===== config.mk =====
export PLATFORM = ihp-sg13g2
export DESIGN_NAME = sr_drive_seq
export DESIGN_NICKNAME = d
export VERILOG_FILES = /design/src/rtl/sr_pkg.sv /design/src/rtl/sr_tgt_fifo.sv /design/src/rtl/sr_drive_seq.sv
export SDC_FILE = /design/constraint.sdc
export NUM_CORES = 1
export LEC_CHECK = 0
export ABC_AREA = 0
export BUFFER_PORTS_ARGS = -buffer_cell sg13g2_buf_1
export CORE_UTILIZATION = 50
export CTS_CLUSTER_DIAMETER = 50
export DETAILED_ROUTE_END_ITERATION = 10
export MAX_ROUTING_LAYER = Metal4
export PLACE_DENSITY = 0.76
export SLEW_MARGIN = 20
export SYNTH_ARGS = -nofsm -noshare
export SYNTH_HDL_FRONTEND = slang
export SYNTH_SLANG_ARGS = --single-unit
export TNS_END_PERCENT = 10

===== constraint.sdc =====
create_clock -name clk -period 0.9 [get_ports clk]
set_input_delay 0.135 -clock clk [delete_from_list [all_inputs] [get_ports clk]]
set_output_delay 0.135 -clock clk [all_outputs]
set_load 0.1 [all_outputs]

===== src/rtl/sr_pkg.sv =====
// Shared definitions for the SR flip-flop drive sequencer: excitation codes,
// sequencer states and the target-to-code encoder.
package sr_pkg;

  localparam logic [1:0] SR_HOLD    = 2'b00;
  localparam logic [1:0] SR_RST     = 2'b01;
  localparam logic [1:0] SR_SET     = 2'b10;
  localparam logic [1:0] SR_ILLEGAL = 2'b11;

  typedef enum logic [1:0] {
    IDLE,
    DRIVE,
    DRAIN
  } state_e;

  // Code that moves a flip-flop holding m to target t; never yields SR_ILLEGAL.
  function automatic logic [1:0] sr_encode(input logic t, input logic m,
                                           input logic prefer_hold);
    logic [1:0] code;
    if (prefer_hold && (t == m)) code = SR_HOLD;
    else                         code = t ? SR_SET : SR_RST;
    return (code == SR_ILLEGAL) ? SR_HOLD : code;
  endfunction

endpackage


===== src/rtl/sr_tgt_fifo.sv =====
// DEPTH-entry 1-bit synchronous FIFO with registered full/empty flags and
// first-word fall-through read data.
module sr_tgt_fifo #(
  parameter int DEPTH = 4
) (
  input  logic clk,
  input  logic rst_n,
  input  logic push_i,
  input  logic din_i,
  input  logic pop_i,
  output logic dout_o,
  output logic full_o,
  output logic empty_o,
  output logic empty_d_o
);

  localparam int           AW       = $clog2(DEPTH);
  localparam logic [AW:0]  FULL_CNT = (AW + 1)'(DEPTH);

  logic [DEPTH-1:0] mem_q;
  logic [AW-1:0]    wr_ptr_q, rd_ptr_q;
  logic [AW:0]      count_q, count_d;
  logic             full_q, empty_q;
  logic             do_push, do_pop;

  assign do_push = push_i && !full_q;
  assign do_pop  = pop_i && !empty_q;

  // NOTE: every signal assigned in always_comb gets a default first, so no path leaves it unassigned and no latch is inferred.
  always_comb begin
    count_d = count_q;
    if (do_push && !do_pop)      count_d = count_q + (AW + 1)'(1);
    else if (!do_push && do_pop) count_d = count_q - (AW + 1)'(1);
  end

  // NOTE: state registers use non-blocking assignments so every flop samples pre-edge values regardless of block ordering.
  always_ff @(posedge clk or negedge rst_n) begin
    if (!rst_n) begin
      wr_ptr_q <= '0;
      rd_ptr_q <= '0;
      count_q  <= '0;
      full_q   <= 1'b0;
      empty_q  <= 1'b1;
    end else begin
      if (do_push) wr_ptr_q <= wr_ptr_q + AW'(1);
      if (do_pop)  rd_ptr_q <= rd_ptr_q + AW'(1);
      count_q <= count_d;
      full_q  <= (count_d == FULL_CNT);
      empty_q <= (count_d == '0);
    end
  end

  // NOTE: storage is deliberately not reset; the pointers and count define which entries are live.
  always_ff @(posedge clk) begin
    if (do_push) mem_q[wr_ptr_q] <= din_i;
  end

  assign dout_o    = mem_q[rd_ptr_q];
  assign full_o    = full_q;
  assign empty_o   = empty_q;
  assign empty_d_o = (count_d == '0);

endmodule


===== src/rtl/sr_drive_seq.sv =====
// Turns a stream of target Q bits into legal SR excitation codes, tracks the
// driven flip-flop's state and checks its fed-back Q two cycles after each pop.
module sr_drive_seq
  import sr_pkg::*;
#(
  parameter int DEPTH       = 4,
  parameter bit PREFER_HOLD = 1'b1,
  parameter int CNT_W       = 8
) (
  input  logic             clk,
  input  logic             rst_n,
  input  logic             tgt_valid,
  input  logic             tgt_bit,
  output logic             tgt_ready,
  output logic [1:0]       sr,
  output logic             sr_valid,
  input  logic             q_fb,
  output logic             q_model,
  output logic             mismatch,
  output logic [CNT_W-1:0] mismatch_cnt,
  output logic             busy
);

  localparam logic [CNT_W-1:0] CNT_MAX = '1;

  state_e           state_q, state_d;
  logic [1:0]       sr_q, sr_d;
  logic             sr_valid_q, sr_valid_d;
  logic             q_model_q, q_model_d;
  logic             chk_v_q, chk_b_q;
  logic             mismatch_q, mismatch_d;
  logic [CNT_W-1:0] cnt_q, cnt_d;
  logic             fifo_full, fifo_empty, fifo_empty_d, fifo_dout, pop;

  sr_tgt_fifo #(.DEPTH(DEPTH)) u_fifo (
    .clk       (clk),
    .rst_n     (rst_n),
    .push_i    (tgt_valid),
    .din_i     (tgt_bit),
    .pop_i     (pop),
    .dout_o    (fifo_dout),
    .full_o    (fifo_full),
    .empty_o   (fifo_empty),
    .empty_d_o (fifo_empty_d)
  );

  // DRIVE is entered exactly when the FIFO holds data, so it pops every cycle there.
  assign pop = (state_q == DRIVE) && !fifo_empty;

  always_comb begin
    sr_d       = SR_HOLD;
    sr_valid_d = 1'b0;
    q_model_d  = q_model_q;
    if (pop) begin
      sr_d       = sr_encode(fifo_dout, q_model_q, PREFER_HOLD);
      sr_valid_d = 1'b1;
      q_model_d  = fifo_dout;
    end

    mismatch_d = chk_v_q && (q_fb != chk_b_q);
    cnt_d      = cnt_q;
    if (mismatch_d && (cnt_q != CNT_MAX)) cnt_d = cnt_q + CNT_W'(1);

    // Checks outstanding after this edge: the pop now, and the pop one edge ago.
    if (!fifo_empty_d)           state_d = DRIVE;
    else if (pop || sr_valid_q)  state_d = DRAIN;
    else                         state_d = IDLE;
  end

  always_ff @(posedge clk or negedge rst_n) begin
    if (!rst_n) begin
      state_q    <= IDLE;
      sr_q       <= SR_HOLD;
      sr_valid_q <= 1'b0;
      q_model_q  <= 1'b0;
      chk_v_q    <= 1'b0;
      chk_b_q    <= 1'b0;
      mismatch_q <= 1'b0;
      cnt_q      <= '0;
    end else begin
      state_q    <= state_d;
      sr_q       <= sr_d;
      sr_valid_q <= sr_valid_d;
      q_model_q  <= q_model_d;
      chk_v_q    <= sr_valid_q;
      chk_b_q    <= q_model_q;
      mismatch_q <= mismatch_d;
      cnt_q      <= cnt_d;
    end
  end

  assign tgt_ready    = !fifo_full;
  assign sr           = sr_q;
  assign sr_valid     = sr_valid_q;
  assign q_model      = q_model_q;
  assign mismatch     = mismatch_q;
  assign mismatch_cnt = cnt_q;
  assign busy         = (state_q != IDLE);

endmodule


==> impl_metrics.tcl, run 1 <==
set metrics [dict create \
    yosysSeqAreaShare 0.613 \
    yosysWarnings 1 \
    cts_max_level 3 \
    num_antenna_cells 0 \
    cap_violations 0 \
    stdcell_area_sq_um 2950 \
    synth_simple_gate_area_frac 0.182 \
    powerDensity_nw_per_um2 1950 \
    rsz0062_at_grt "yes" \
    taps 0 \
    regArea_sq_um 1490 \
    drt_pass1_iterations 4 \
    num_io_pins 20 \
    crit_path_top_delay_cell "dfrbpq_1" \
    wl_metal3_um 1530 \
    place_inst 154 \
    overflow 0 \
    end_kind "register" \
    yosysMostFrequentCell "dfrbpq_1" \
    fin_ws_ps -40.0 \
    insertion_delay_ps 230 \
    failed_checks "negative setup slack" \
    drv_fanout 0 \
    io_buffers 19 \
    cp.arrival_ps 1050 \
    outcome "finished, violations left" \
    drtIter0Drc 62 \
    ys_types 27 \
    muxShareOfSynthArea 0.0688 \
    nets 170 \
    tightest_slew_ps 222 \
    grt_pass1_wl_um 6370 \
    finalNonFillerCells 169 \
    critPathMaxFanout 3 \
    finalSetupViolCount 3 \
    slew_headroom 0.912 \
    nFillCells 210 \
    place_congestion 0.564 \
    synth_top_area_share 0.613 \
    ant_nets 0 \
    grt_max_degree 9 \
    antenna_found_initial 0 \
    dr_wl_metal4_um 105 \
    synth_top_area_cell "dfrbpq_1" \
    rows 17 \
    multi_input_area_sq_um 896 \
    vias_per_cell 5.83 \
    cp_slowest_stage_delay_ps 190 \
    wl_um 3760 \
    total_leakage_power_nw 110 \
    hold_path.class "in2reg" \
    ctsLongestPathBuffers 2 \
    synth_ff_type "dfrbpq_1" \
    grt_use_total 0.0771 \
    cts_tree "built" \
    root_buffer "buf_2" \
    power_mw 5.74 \
    finalMaxSlewViolations 0 \
    drive_above_1_share 0.278 \
    ir_worst_vdd_v 0.0102 \
    finalCriticalPeriod_ps 940 \
    ys_ff_latch 30 \
    dr.max_layer_used "Metal4" \
    max_freq_mhz 1060 \
    syn2layout_area_growth_pct 22.9 \
    critical_path_required_ps 1010 \
    wl_per_cell_um 22.3 \
    synthTopCellsByArea "dfrbpq_1, mux2_1, xnor2_1, nor2_1, nand2_1" \
    critPathKind "reg2reg" \
    finalHoldViolCount 0 \
    startpoint_type "register" \
    fin_setup_tns_ps -77.4 \
    fp.dieH_um 104 \
    period_share 1.04 \
    cts_hold_buf 0 \
    synth_compound_area_frac 0.0552 \
    initial_core_util 0.544 \
    synthCells 115 \
    synthesis.area_sq_um 2400 \
    syn_area_per_cell_sq_um 20.9 \
    dpl_cell_area_sq_um 2790 \
    die_w_um 104 \
    cts_buffers 9 \
    drc 0 \
    core_sq_um 4410 \
    metal2_length_um 2120 \
    finClkSkew_ps 12.9 \
    synth_comb_area_leader "simple AND/OR/NAND/NOR gates" \
    dieArea_sq_um 10900 \
    vias 985 \
    synth_xor_area_frac 0.0605 \
    clk_pin_slew_ps 60 \
    crit_chain "xor2_1 -> nand4_1 -> buf_2 -> nor3_2 -> mux2_1" \
    cts.sinks 30 \
    dp_hpwl_um 2820 \
    grt_pass1_vias 1043 \
    synthTopCellsByCount "dfrbpq_1, nor2_1, nand2_1" \
]
kinds of logic (layout without fill, tap and decap cells):
family | after synthesis | in the layout
flip-flops | 30 | 30
buffers and inverters | 7 | 58
multiplexers | 8 | 8
XOR/XNOR | 10 | 10
AO/OA/AOI/OAI | 13 | 13
AND/OR/NAND/NOR | 46 | 46
other | 1 | 4
power breakdown:
part           internal, mW  total, mW  switching, mW
clock                 0.252      0.558          0.307
combinational         0.811       2.19           1.38
sequential             2.63       2.99          0.362
routing by layer:
layer,vias to the layer above,global-route usage
Metal1,522,-
Metal2,443,0.149
Metal3,20,0.0794
Metal4,0,0.00179
Metal5,-,-
flip-flops by register name, indices dropped and copies added, names as in the netlist:
signal and count:
chk_b_q 1, chk_v_q 1, mismatch 1, mismatch_cnt 8, q_model 1, sr 2
sr_valid 1, state_q 2, u_fifo.count_q 3, u_fifo.empty_o 1, u_fifo.full_o 1, u_fifo.mem_q 4
u_fifo.rd_ptr_q 2, u_fifo.wr_ptr_q 2
worst max-delay path, delay by kind of cell, from the launching register on:
family	cells	cell delay (ps)
muxes	1	180
and+or+nand+nor	2	220
xor gates and xnor gates	1	120
DFF	1	190
buffers and inverters	1	120
timing repair:
action	4_1_cts	5_1_grt
setup endpoints to repair	9	17
setup buffers	0	0
pin swaps	5	3
hold endpoints to repair	0	0
gates resized for setup	4	7
cloned	0	0
metrics by stage:
step                 util  worst slack, ps  hold slack [ps]
floorplan               -             -113              232
global placement    0.633            -61.4              242
detailed placement  0.633            -76.0              239
CTS                 0.664            -43.8              122
global route        0.668             -103              104
finish              0.668            -40.0              129
cell type report:
type	count	area share
Multi-Input combinational cell	77	0.304
Sequential cell	30	0.504
Clock inverter	2	0.00369
Tie cell	4	0.00985
Inverter	5	0.00923
Clock buffer	13	0.0375
Timing Repair Buffer	38	0.132
worst paths after layout:
path	slack (ps)	startpoint	end	depth (start not counted)
max	-40	chk_b_q$_DFF_PN0_	mismatch_cnt[6]$_DFFE_PN0P_	5
min	130	tgt_bit	u_fifo.mem_q[1]$_DFFE_PP_	2
max reg2reg	-40	chk_b_q$_DFF_PN0_	mismatch_cnt[6]$_DFFE_PN0P_	5
min reg2reg	250	q_model$_DFFE_PN0P_	chk_b_q$_DFF_PN0_	0
max in group asynchronous	430	rst_n	mismatch_cnt[2]$_DFFE_PN0P_	2
min in group asynchronous	180	rst_n	u_fifo.wr_ptr_q[0]$_DFFE_PN0P_	1
cells in the final DEF (no fill, tap or decap), drive strengths merged, types with 3 or more instances in the layout:
| cell | count |
|---|---|
| a21oi | 4 |
| inv | 7 |
| tiehi | 4 |
| a22oi | 4 |
| nand2 | 9 |
| xnor2 | 8 |
| nor3 | 5 |
| nor2 | 10 |
| o21ai | 3 |
| nand3 | 3 |
| buf | 51 |
| and3 | 3 |
| dfrbpq | 30 |
| nand2b | 3 |
| nand4 | 4 |
| mux2 | 7 |
Power figures use the tool's default switching activity.
==> inputs of run 2 (changes only) <==
- ABC_AREA: 0 -> 1
==> impl_metrics.tcl, run 2 <==
set metrics [dict create \
    layout_commonest_cell "buf_1" \
    place_inst 178 \
    max_freq_mhz 992 \
    finalHoldViolCount 0 \
    hold_path.class "in2reg" \
    ys_types 22 \
    nets 198 \
    rr_worst_depth 8 \
    synth_comb_area_leader "simple AND/OR/NAND/NOR gates" \
    yosysMostFrequentCell "dfrbpq_1" \
    startpoint_type "register" \
    finalCriticalPeriod_ps 1010 \
    crit_path_top_delay_cell "dfrbpq_2" \
    fin_setup_tns_ps -1030 \
    hold_start "tgt_bit" \
    drive_above_1_share 0.273 \
    fin_ws_ps -108 \
    synth_simple_gate_area_frac 0.206 \
    crit_family "simple AND/OR/NAND/NOR gates" \
    synthCells 134 \
    initial_core_util 0.539 \
    drtIter0Drc 77 \
    p_sw_frac 0.373 \
    dp_hpwl_um 2830 \
    grt_pass1_wl_um 6250 \
    synth_compound_area_frac 0.0808 \
    path_buf_inv 1 \
    slew_headroom 0.913 \
    drc 0 \
    final_util 0.688 \
    p_int_mw 3.83 \
    cp.arrival_ps 1130 \
    hold_depth 3 \
    rows 17 \
    grt_use_metal3 0.0734 \
    cp_slowest_stage_delay_ps 190 \
    largest_register_ffs 8 \
    crit_chain "nand3_1 -> nor2_2 -> nand2_2 -> nor2b_2 -> buf_1 -> nand2_1 -> nor3_1 -> a21oi_1" \
    critPathKind "reg2reg" \
    muxShareOfSynthArea 0 \
    grt_pass1_vias 1034 \
    synth_xor_area_frac 0.0488 \
    cts.sinks 30 \
    finClkSkew_ps 12.3 \
    final_cell_mix "buf_1, dfrbpq_1, nand2_1, buf_2, inv_1" \
    die_w_um 104 \
    clk_pin_slew_ps 50 \
    ctsLongestPathBuffers 2 \
    fp.dieH_um 104 \
    critical_path_required_ps 1020 \
    cts_hold_buf 0 \
    place_congestion 0.560 \
    power_frac_comb 0.433 \
    period_share 1.12 \
    drt_pass1_iterations 4 \
    overflow 0 \
    cts_buffers 9 \
    taps 0 \
    synth_ff_type "dfrbpq_1" \
    vias 1070 \
    finalSetupViolCount 13 \
    use_metal2 0.152 \
    ir_worst_vdd_v 0.0267 \
    cts_tree "built" \
    num_io_pins 20 \
    grt_use_metal4 0.00316 \
    synthTopCellsByCount "dfrbpq_1, nand2_1, inv_1" \
    yosysSeqAreaShare 0.618 \
    syn2layout_area_growth_pct 27.5 \
    nFillCells 212 \
    grt_max_degree 9 \
    cap_violations 0 \
    syn_area_per_cell_sq_um 17.8 \
    ys_ff_latch 30 \
    critPathMaxFanout 3 \
    antenna_found_initial 0 \
    total_leakage_power_nw 106 \
    end_kind "register" \
    dieArea_sq_um 10800 \
    powerDensity_nw_per_um2 2010 \
    yosysWarnings 1 \
    timing.rr.end "mismatch_cnt[6]$_DFFE_PN0P_" \
    outcome "finished, violations left" \
    p_switching_mw 2.28 \
    synthTopCellsByArea "dfrbpq_1, nand2_1, o21ai_1, xnor2_1, nand3_1" \
    timing.rr.start "mismatch_cnt[1]$_DFFE_PN0P_" \
    grt_use_total 0.0759 \
    hold_end "u_fifo.mem_q[1]$_DFFE_PP_" \
    core_sq_um 4410 \
    rsz0062_at_grt "yes" \
    power_mw 6.11 \
    num_antenna_cells 0 \
    io_buffers 19 \
    wl_per_cell_um 19.3 \
    synth_top_area_cell "dfrbpq_1" \
    failed_checks "negative setup slack" \
    synth_top_area_share 0.618 \
    r2r_slack_ps -110 \
    vias_per_cell 5.40 \
    drv_fanout 0 \
    wl_um 3830 \
    busiest_layer "Metal2" \
    synthesis.area_sq_um 2380 \
    insertion_delay_ps 240 \
    root_buffer "buf_2" \
    seqPwrFrac 0.472 \
    clkPwrFrac 0.094 \
    cts_max_level 3 \
    ant_nets 0 \
    finalMaxSlewViolations 0 \
    tightest_slew_ps 218 \
    finalNonFillerCells 198 \
]
==> run 2: final cells by class <==
class	instances	area (sq um)	area share
sequential	30	1480	0.489
multi-input combinational	86	820	0.270
clock inverter	2	10.9	0.00359
timing repair buffer	45	466	0.154
clock buffer	14	118	0.0389
inverter	17	105	0.0347
tie	4	29.0	0.00957
==> run 2: kinds of logic (layout without fill, tap and decap cells) <==
family          after synthesis  in the layout
compound gates               21             21
xor+xnor                      8              8
buf+inv                      17             78
flops                        30             30
other cells                   1              4
simple gates                 57             57
==> run 2: what timing repair did <==
action	4_1_cts	5_1_grt
pin swaps	0	3
resized for setup	8	9
setup buffers	0	4
setup endpoints to repair	11	18
==> run 2: how the worst max path moves through the flow <==
| stage | from | end | slack [ps] | cells after the start |
|---|---|---|---|---|
| after detailed placement | mismatch_cnt[2]$_DFFE_PN0P_ | mismatch_cnt[5]$_DFFE_PN0P_ | -80 | 9 |
| final | mismatch_cnt[1]$_DFFE_PN0P_ | mismatch_cnt[6]$_DFFE_PN0P_ | -110 | 8 |
| after floorplan | mismatch_cnt[0]$_DFFE_PN0P_ | mismatch_cnt[5]$_DFFE_PN0P_ | -250 | 8 |
| after CTS | mismatch_cnt[2]$_DFFE_PN0P_ | mismatch_cnt[5]$_DFFE_PN0P_ | -100 | 9 |
| after global placement | state_q[0]$_DFF_PN0_ | u_fifo.empty_o$_DFF_PN1_ | -40 | 6 |
| after global routing | mismatch_cnt[0]$_DFFE_PN0P_ | mismatch_cnt[6]$_DFFE_PN0P_ | -200 | 8 |
==> run 2: power groups by stage <==
| stage | Combinational (mW) | Sequential, mW | Clock (mW) |
|---|---|---|---|
| final | 2.65 | 2.88 | 0.576 |
| after global placement | 2.39 | 2.87 | 0 |
| after detailed placement | 2.47 | 2.89 | 0 |
| after global routing | 2.87 | 2.93 | 0.665 |
| after floorplan | 1.04 | 3.57 | 0 |
| after CTS | 2.51 | 2.88 | 0.596 |
==> run 2: worst register-to-register path, delay by kind of cell (launching register included) <==
family                 cells  stage delay (ps)
DFF                        1              190
AOI/OAI and AO/OA          1               50
buffers and inverters      1               90
and+or+nand+nor            6              570
==> run 2: stage by stage <==
| step | setup WS, ps | hold slack (ps) | area, sq um |
|---|---|---|---|
| floorplan | -252 | 232 | 2410 |
| global route | -199 | 101 | 3030 |
| detailed placement | -83.9 | 220 | 2800 |
| global placement | -38.5 | 216 | 2800 |
| CTS | -104 | 117 | 2950 |
| finish | -108 | 123 | 3030 |
==> run 2: metal layers <==
layer / up-vias / wire length, um
Metal3: 38 / 1460
Metal1: 572 / -
Metal4: 0 / 181
Metal2: 460 / 2190
Metal5: - / 0
==> inputs of run 3 (changes only) <==
- CORE_UTILIZATION: 50 -> 52
- CTS_BUF_LIST: unset -> sg13g2_buf_2
- GPL_ROUTABILITY_DRIVEN: unset -> 0
- PLACE_DENSITY: 0.76 -> 0.83
==> impl_metrics.tcl, run 3 (synthesis results as in run 2) <==
set metrics [dict create \
    outcome "finished, violations left" \
    failed_checks "negative setup slack" \
    grt_pass1_wl_um 6470 \
    fin_ws_ps -146 \
    die_w_um 103 \
    critPathKind "reg2reg" \
    dieArea_sq_um 10500 \
    layout_commonest_cell "buf_1" \
    finalHoldViolCount 0 \
    core_sq_um 4320 \
    cts_max_level 3 \
    hold_path.class "in2reg" \
    drive_above_1_share 0.329 \
    wl_um 4050 \
    timing.rr.end "state_q[0]$_DFF_PN0_" \
    finalMaxSlewViolations 0 \
    critPathMaxFanout 3 \
    num_io_pins 20 \
    cts_buffers 9 \
    vias_per_cell 5.32 \
    powerDensity_nw_per_um2 2050 \
    rr_worst_depth 9 \
    insertion_delay_ps 230 \
    final_cell_mix "buf_1, buf_2, dfrbpq_1, inv_1, nand2_1" \
    drtIter0Drc 114 \
    taps 0 \
    overflow 0 \
    finClkSkew_ps 14.5 \
    fp.dieH_um 103 \
    antenna_found_initial 0 \
    crit_end "state_q[0]$_DFF_PN0_" \
    slew_headroom 0.914 \
    initial_core_util 0.551 \
    io_buffers 19 \
    dr.max_layer_used "Metal4" \
    ctsLongestPathBuffers 2 \
    startpoint_type "register" \
    dr_wl_metal4_um 140 \
    grt_pass1_vias 1054 \
    cts.sinks 30 \
    clk_pin_slew_ps 60 \
    vias 1117 \
    rsz0062_at_grt "yes" \
    finalSetupViolCount 13 \
    nFillCells 196 \
    drc 0 \
    critical_path_required_ps 1020 \
    metal2_length_um 2420 \
    finalCriticalPeriod_ps 1050 \
    total_leakage_power_nw 94.4 \
    ir_worst_vdd_v 0.0170 \
    final_util 0.730 \
    drt_pass1_iterations 4 \
    wl_per_cell_um 19.3 \
    cap_violations 0 \
    wl_metal3_um 1490 \
    hold_slack_ps 124 \
    hold_depth 3 \
    crit_start "state_q[1]$_DFF_PN0_" \
    r2r_slack_ps -150 \
    end_kind "register" \
    cts_tree "built" \
    period_share 1.16 \
    drv_fanout 0 \
    largest_register_ffs 8 \
    grt_use_total 0.0791 \
    tightest_slew_ps 217 \
    cp.arrival_ps 1160 \
    ant_nets 0 \
    syn2layout_area_growth_pct 32.5 \
    root_buffer "buf_2" \
    max_freq_mhz 956 \
    dp_hpwl_um 2880 \
    grt_max_degree 9 \
    timing.rr.start "state_q[1]$_DFF_PN0_" \
    rows 17 \
    nets 210 \
    num_antenna_cells 0 \
]
run 3: area by class of cell:
| class | count | area (sq um) | area share |
|---|---|---|---|
| repair buffers | 57 | 555 | 0.176 |
| tie cells | 4 | 29.0 | 0.00921 |
| flip-flops and latches | 30 | 1480 | 0.471 |
| multi-input cells | 86 | 842 | 0.267 |
| clock inverters | 2 | 10.9 | 0.00345 |
| inverters | 17 | 103 | 0.0328 |
| clock buffers | 14 | 127 | 0.0403 |
run 3: what timing repair did:
item	in CTS	in global routing
hold endpoints to repair	0	0
endpoints found under the setup margin	11	27
hold buffers	0	0
setup buffers	2	12
resized for setup	5	21
pin swaps	3	7
cloned	0	0
run 3: worst min-delay path by stage:
stage                                end  slack, ps               start
6_report       u_fifo.mem_q[1]$_DFFE_PP_        120             tgt_bit
5_1_grt        u_fifo.mem_q[1]$_DFFE_PP_        100             tgt_bit
4_1_cts        u_fifo.mem_q[1]$_DFFE_PP_        120             tgt_bit
3_5_place_dp           chk_v_q$_DFF_PN0_        220  sr_valid$_DFF_PN0_
3_3_place_gp           chk_v_q$_DFF_PN0_        210  sr_valid$_DFF_PN0_
2_1_floorplan          chk_b_q$_DFF_PN0_        230               rst_n
run 3: worst max-delay path, cell delays in order (launching register included):
cell and delay, ps:
dfrbpq_2 200, inv_1 40, nand3_1 140, buf_1 120, a21oi_1 90, nand2_2 60, nand2_2 40, nand3_1 70
buf_4 100, or2_1 100
run 3: routing by layer:
layer   vias to the layer above  track usage
Metal5                        -            -
Metal4                        0            0
Metal3                       37       0.0730
Metal2                      486        0.167
Metal1                      594            -
run 3: power breakdown:
part	internal (mW)	switching [mW]
registers	2.64	0.241
clock network	0.308	0.312
logic	1.11	1.85
run 3: through the flow:
stage	setup TNS (ps)	cell area, sq um	power [mW]	instances	setup WS, ps
2_1_floorplan	-2180	2410	4.62	137	-252
3_3_place_gp	-144	2810	5.29	180	-50.7
3_5_place_dp	-696	2810	5.40	180	-83.7
4_1_cts	-966	2980	6.07	198	-118
5_1_grt	-2590	3150	6.81	210	-221
6_report	-1310	3150	6.46	210	-146
